===== src/rtl/arrmul_mac_acc.sv =====
// Multiply-accumulate stage around an external 4x4 array multiplier: registers operand pairs,
// sums LEN products into ACC_W bits. Define ARRMUL_MAC_SATURATE_EN to clamp instead of wrap.
//
// state | meaning
// ACC   | accepting operand pairs, products accumulate back to back
// FLUSH | last product in flight, accumulated on this edge
// DONE  | result presented downstream until out_fire
module arrmul_mac_acc #(
    parameter int LEN   = 4,
    parameter int ACC_W = 12
) (
    input  logic             clk,
    input  logic             rst_n,
    input  logic             clr,
    input  logic             in_valid,
    output logic             in_ready,
    input  logic [3:0]       in_a,
    input  logic [3:0]       in_b,
    output logic [3:0]       mul_a,
    output logic [3:0]       mul_b,
    input  logic [7:0]       mul_p,
    output logic             out_valid,
    input  logic             out_ready,
    output logic [ACC_W-1:0] out_sum,
    output logic             out_ovf
);

    localparam int CW = $clog2(LEN + 1);
    localparam logic [CW-1:0] LAST = CW'(LEN - 1);

    typedef enum logic [1:0] {
        ACC   = 2'd0,
        FLUSH = 2'd1,
        DONE  = 2'd2
    } state_t;

    state_t            state, state_nxt;
    logic [CW-1:0]     count;
    logic              p_vld;
    logic [ACC_W-1:0]  acc;
    logic              ovf;
    logic              in_fire, out_fire;
    logic [ACC_W:0]    sum_ext;

    assign in_fire  = in_valid & in_ready;
    assign out_fire = out_valid & out_ready;
    assign sum_ext  = {1'b0, acc} + {{(ACC_W - 7){1'b0}}, mul_p};
    assign out_sum  = acc;
    assign out_ovf  = ovf;

    always_ff @(posedge clk or negedge rst_n) begin
        if (!rst_n) begin
            state <= ACC;
        end else begin
            state <= state_nxt;
        end
    end

    // in_valid used directly in ACC to keep in_ready off the in_fire path
    always_comb begin
        state_nxt = state;
        in_ready  = 1'b0;
        out_valid = 1'b0;
        case (state)
            ACC: begin
                in_ready = 1'b1;
                if (in_valid && count == LAST) state_nxt = FLUSH;
            end
            FLUSH: state_nxt = DONE;
            DONE: begin
                out_valid = 1'b1;
                if (out_ready) state_nxt = ACC;
            end
            default: state_nxt = ACC;
        endcase
        if (clr) state_nxt = ACC;
    end

    always_ff @(posedge clk or negedge rst_n) begin
        if (!rst_n) begin
            mul_a <= 4'd0;
            mul_b <= 4'd0;
            p_vld <= 1'b0;
            count <= '0;
            acc   <= '0;
            ovf   <= 1'b0;
        end else if (clr) begin
            p_vld <= 1'b0;
            count <= '0;
            acc   <= '0;
            ovf   <= 1'b0;
        end else begin
            p_vld <= in_fire;
            if (in_fire) begin
                mul_a <= in_a;
                mul_b <= in_b;
                count <= count + CW'(1);
            end
            if (out_fire) begin
                acc   <= '0;
                ovf   <= 1'b0;
                count <= '0;
            end else if (p_vld) begin
                if (sum_ext[ACC_W]) ovf <= 1'b1;
`ifdef ARRMUL_MAC_SATURATE_EN
                acc <= sum_ext[ACC_W] ? '1 : sum_ext[ACC_W-1:0];
`else
                acc <= sum_ext[ACC_W-1:0];
`endif
            end
        end
    end

endmodule


===== config.mk =====
export PLATFORM = asap7
export DESIGN_NAME = arrmul_mac_acc
export DESIGN_NICKNAME = d
export VERILOG_FILES = /design/src/rtl/arrmul_mac_acc.sv
export SDC_FILE = /design/constraint.sdc
export NUM_CORES = 1
export LEC_CHECK = 0
export BUFFER_PORTS_ARGS = -buffer_cell BUFx2_ASAP7_75t_R
export CAP_MARGIN = 20
export CORE_UTILIZATION = 55
export CORNER = WC
export DETAILED_ROUTE_END_ITERATION = 12
export GPL_TIMING_DRIVEN = 0
export PLACE_DENSITY = 0.82
export SYNTH_ARGS = -nofsm -noshare
export SYNTH_HDL_FRONTEND = slang
export SYNTH_SLANG_ARGS = --single-unit

===== constraint.sdc =====
# times in ps, capacitances in fF
create_clock -name clk -period 625 [get_ports clk]
set_input_delay 62.5 -clock clk [delete_from_list [all_inputs] [get_ports clk]]
set_output_delay 62.5 -clock clk [all_outputs]
set_load 1 [all_outputs]

==> flow_summary.ini, run 1 <==
[routing]
viasPerCell = 5.99
drc = 0
highest_layer = M5
first_iter_violations = 35
wl_m2_um = 159
dr.pass1.iters = 4
vias = 1887
wl_per_cell_um = 1.38
ant_nets = 0
wl_m4_um = 39
totalWireLength_um = 435
wl_m3_um = 207

[synth]
synth_seq_area_share_pct = 40.7
ys_ff_latch = 27
synth_top_area_share_pct = 40.7
synth_compound_area_share_pct = 17.4
yosys_warnings = 1
ys_top_cells_by_area = DFFASRHQNx1 41%, INVx1 5.7%, XNOR2x2 5.7%
synth_xor_area_share_pct = 6.38
syn_inst = 186
synthSimpleGateAreaFrac_pct = 25.0
synth-adder-area-share_pct = 1.86
synth_top_area_cell = DFFASRHQNx1
synth_comb_area_leader = simple AND/OR/NAND/NOR gates
avgSynthCellArea_um2 = 0.135
yosysUniqueCellTypes = 35
synth_area_um2 = 25.1

[global_routing]
first_global_vias = 1775
grt_usage_pct = 7.19
grt_pass1_wl_um = 727
overflow = 0
grt_max_degree = 28

[floorplan]
initial_core_util_pct = 57.9
pin_count = 44
rows = 24
fp.dieH_um = 8.76
core_area_um2 = 43.4
fp.dieW_um = 8.76
fp.dieArea_um2 = 76.7

[sta]
slew_headroom_pct = 43.9
fin_crit_sh_pct = 92.0
report.final.slew_viol_count = 0
clock_skew_ps = 8.03
rsz0062_at_grt = no
hold_violations = 0
setup-violations-final = 0
max_freq_mhz = 1740
tightest_slew_ps = 180
final.min_clock_period_ps = 575
finalSetupTns_ps = 0
hold_slack_ps = 0.569

[setup_path]
crit_fanout = 4
path_cells = INVx1, AND2x2, FAx1, OA22x2, AO221x1, AO222x2, AND2x4, OR3x1, OA211x2, BUFx6f
crit_path_start_kind = register
slowest_delay_ps = 111
crit_path_start = out_sum[0]
crit_type = reg -> reg
required_ps = 706
r2r_end = out_sum[11]
reg2reg_depth = 10
crit_arrival_ps = 656
cp-end-kind = register
reg2reg_from = out_sum[0]
worst_path_max_delay_cell = DFFASRHQNx1
r2r_slack_ps = 50

[placed_design]
dp_hpwl_um = 352
gp_congestion = 0.512
port_buffers = 43

[final_layout]
drive_gt1_share_pct = 39.3
layout_commonest_cell = BUFx2
fillers = 250
fin_nets = 290
final_cell_mix = 59 x BUFx2, 33 x INVx1, 27 x DFFASRHQNx1, 27 x TIEHIx1, 16 x AO21x1
antennaDiodeCount = 0
areaGrowthSynthToFinish_pct = 26.1

[clock_tree]
cts_tree = done
path_clk_slew_ps = 71
htreeDepth = 1
clk_latency_ps = 77
clock_path_buffers = 2
numCtsBuffers = 3
root_buffer = BUFx2
clock-sinks = 27

[pwr]
power.density_nw_per_um2 = 2390
p_leak_uw = 0.326
power_uw = 75.6
vdd_ir_drop_max_mv = 0.747

[run_status]
status = complete, no violations

[flow_run]
cap_violations = 0

[hold_path]
min_path_type = in -> async
==> through the flow <==
stage	cells	util, %	cell area, µm²	setup slack, ps
final	315	73.1	31.7	49.8
after global routing	315	73.1	31.7	36.0
after CTS	315	73.1	31.7	51.5
after detailed placement	303	71.0	30.8	60.3
after global placement	303	71.0	30.8	64.1
after floorplan	212	-	26.3	79.9
==> flip-flops by register name, summed over array words and instances, names as in the netlist <==
register	flops
mul_a	4
out_sum	12
count	3
mul_b	4
state	2
p_vld	1
out_ovf	1
==> worst max-delay path by stage <==
stage                   to  slack (ps)  cells past startpoint
2_1_floorplan  out_sum[11]          80                     10
3_3_place_gp   out_sum[11]          64                     10
3_5_place_dp   out_sum[11]          60                     10
4_1_cts        out_sum[11]          51                     10
5_1_grt        out_sum[11]          36                     10
6_report       out_sum[11]          50                     10
==> worst max-delay path, delay by kind of cell, from the launching register on <==
kind,cells,cell delay (ps)
DFF,1,111
AOI/OAI and AO/OA,4,245
and+or+nand+nor,3,124
buffers and inverters,2,61
adders and majority gates,1,38
==> repair_timing <==
item / 4_1_cts / 5_1_grt
resized for setup: 0 / 0
endpoints found under the setup margin: 0 / 0
setup buffers: 0 / 0
hold endpoints to repair: 8 / 0
hold buffers: 8 / 0
==> layer usage <==
layer,track usage (%),vias to the layer above
M1,-,740
M2,15.6,1008
M3,14.4,104
M4,2.04,35
M5,3.20,0
M6,0,0
M7,0,-
==> cells by family (layout without fill, tap and decap cells) <==
family,after synthesis,in the layout
buffers and inverters,42,97
AO/OA/AOI/OAI,39,39
adder cells (fa/ha/maj),3,3
flip-flops,27,27
AND/OR/NAND/NOR,64,64
XOR/XNOR,10,10
other,1,27
==> cells in the mapped netlist <==
cell and n:
AND2x2 14, AND2x4 1, AND3x1 11, AND4x1 1, AND5x1 1, AO21x1 16, AO221x1 2, AO222x2 1
AO22x1 3, AO22x2 1, AO31x2 1, AOI21x1 4, BUFx2 5, BUFx6f 1, DFFASRHQNx1 27, FAx1 1
INVx1 33, INVx2 3, MAJx2 2, NAND2x1 10, NAND3x1 4, NOR2x1 9, NOR3x1 3, OA211x2 4
OA21x2 3, OA22x2 1, OAI21x1 3, OR2x2 2, OR3x1 5, OR4x1 1, OR4x2 1, OR5x1 1
TIEHIx1 1, XNOR2x2 9, XOR2x2 1
==> report_power, final <==
part           total (µW)  internal [µW]  switching (µW)
clock                16.9           4.64            12.2
combinational        25.8           13.1            12.4
sequential           33.0           30.3            2.63
==> cell type report <==
type                            instances  area, µm²  area share, %
Tap cell                               48       1.40           4.42
Clock buffer                            3      0.219          0.690
Timing Repair Buffer                   51       3.72           11.7
Inverter                               36       1.62           5.11
Tie cell                               27       1.18           3.73
Sequential cell                        27       10.2           32.3
Buffer                                  6      0.510           1.61
Clock inverter                          1     0.0875          0.276
Multi-Input combinational cell        116       12.7           40.2
(Power assumes the default switching activity.)
==> run 2, diff against run 1 <==
==> constraint.sdc (replaced) <==
# times in ps, capacitances in fF
create_clock -name clk -period 643 [get_ports clk]
set_input_delay 64.3 -clock clk [delete_from_list [all_inputs] [get_ports clk]]
set_output_delay 64.3 -clock clk [all_outputs]
set_load 1 [all_outputs]
==> flow_summary.ini, run 2 (synthesis gave the netlist of run 1 again) <==
[pwr]
p_sw_uw = 26.5
power.share.clock_pct = 22.3
p_leak_uw = 0.326
p_comb_share_pct = 34.1
vdd_ir_drop_max_mv = 0.727
p_int_uw = 46.7
switching_share_pct = 36.1
p_seq_share_pct = 43.6
power.density_nw_per_um2 = 2320

[routing]
wl_m4_um = 40
wl_m2_um = 158
drc = 0
first_iter_violations = 31
viasPerCell = 6.03
ant_nets = 0
wl_per_cell_um = 1.38
wl_m3_um = 208
totalWireLength_um = 434
vias = 1899
dr.pass1.iters = 4

[final_layout]
antennaDiodeCount = 0
fillers = 249
fin_nets = 290
areaGrowthSynthToFinish_pct = 26.1
final-seq-area_um2 = 10.2
largest_register_ffs = 12
layout_commonest_cell = BUFx2
multi_input_area_um2 = 12.7
final_cell_mix = 59 x BUFx2, 33 x INVx1, 27 x DFFASRHQNx1, 27 x TIEHIx1, 16 x AO21x1
stdcell_count = 315
drive_gt1_share_pct = 39.3

[clock_tree]
root_buffer = BUFx2
cts_resized = 0
clock_path_buffers = 2
htreeDepth = 1
clock-sinks = 27
cts_tree = done
path_clk_slew_ps = 71
numCtsBuffers = 3
clk_latency_ps = 77

[placed_design]
port_buffers = 43
dp_hpwl_um = 352
place_inst = 303
gp_congestion = 0.512

[sta]
setup-violations-final = 0
final.min_clock_period_ps = 575
hold_violations = 0
fin_crit_sh_pct = 89.4
slew_headroom_pct = 43.9
clock_skew_ps = 8.24
report.final.slew_viol_count = 0
rsz0062_at_grt = no
max_freq_mhz = 1740
finalSetupTns_ps = 0
tightest_slew_ps = 180

[floorplan]
fp.dieH_um = 8.76
fp.dieArea_um2 = 76.7
rows = 24
fp.dieW_um = 8.76
initial_core_util_pct = 57.9
core_area_um2 = 43.4
pin_count = 44

[flow_run]
cap_violations = 0

[global_routing]
first_global_vias = 1740
grt_max_degree = 28
grt_usage_pct = 7.12
overflow = 0
grt_pass1_wl_um = 719

[setup_path]
crit_fanout = 4
required_ps = 724
crit_arrival_ps = 656
crit_type = reg -> reg
cp-end-kind = register
crit_path_start_kind = register

[hold_path]
min_path_type = in -> async

[run_status]
status = complete, no violations
[run 2: cell counts in the layout (fill, tap and decap cells not counted)]
No cell type changed its count.
[run 2: critical path, cell delays in order, from the launching register on]
cell	delay [ps]
DFFASRHQNx1	111
INVx1	34
AND2x2	38
FAx1	38
OA22x2	56
AO221x1	57
AO222x2	72
AND2x4	35
OR3x1	51
OA211x2	60
BUFx6f	27
[run 2: path summary, 6_finish.rpt]
path,end,from,slack (ps),cells past startpoint
max,out_sum[11],out_sum[0],68,10
min,out_sum[5],rst_n,3,1
max reg2reg,out_sum[11],out_sum[0],68,10
min reg2reg,out_ovf,out_ovf,83,1
max in group asynchronous,out_sum[11],rst_n,593,1
min in group clk,state[0],clr,13,3
[run 2: layout make-up]
class | count | share of cell area, %
multi-input cells | 116 | 40.2
flip-flops and latches | 27 | 32.3
repair buffers | 51 | 11.7
inverters | 36 | 5.11
well taps | 48 | 4.42
tie cells | 27 | 3.73
plain buffers | 6 | 1.61
clock buffers | 3 | 0.690
clock inverters | 1 | 0.276
[run 2: layer usage]
metal / global-route usage (%) / up-vias / share of wire [%]
M1: - / 740 / -
M2: 15.6 / 1020 / 36
M3: 14.1 / 106 / 48
M4: 1.98 / 33 / 9.2
M5: 3.31 / 0 / 6.2
M6: 0 / 0 / 0
M7: 0 / - / 0
[run 2: timing repair]
| item | in CTS | in global routing |
|---|---|---|
| setup buffers | 0 | 0 |
| endpoints found under the setup margin | 0 | 0 |
| hold buffers | 0 | 8 |
| endpoints found under the hold margin | 0 | 8 |
[run 2: per-stage QoR]
stage                     cell area [µm²]  power, µW  worst slack, ps  hold slack [ps]  utilization [%]
after global routing                 31.7       76.6             54.0             2.04             73.1
after CTS                            31.1       73.5             69.5            0.269             71.7
after detailed placement             30.8       57.4             78.3             87.4             71.0
after floorplan                      26.3       49.9             97.9             36.1                -
final                                31.7       73.6             68.1             2.74             73.1
after global placement               30.8       57.1             82.1             86.3             71.0
[run 2: power by group through the flow]
| stage | registers, µW | clock network [µW] | logic, µW |
|---|---|---|---|
| floorplan | 32.5 | 0 | 17.3 |
| global placement | 32.8 | 0 | 24.3 |
| detailed placement | 32.9 | 0 | 24.6 |
| CTS | 32.1 | 16.8 | 24.6 |
| global route | 32.3 | 17.8 | 26.6 |
| finish | 32.1 | 16.4 | 25.1 |
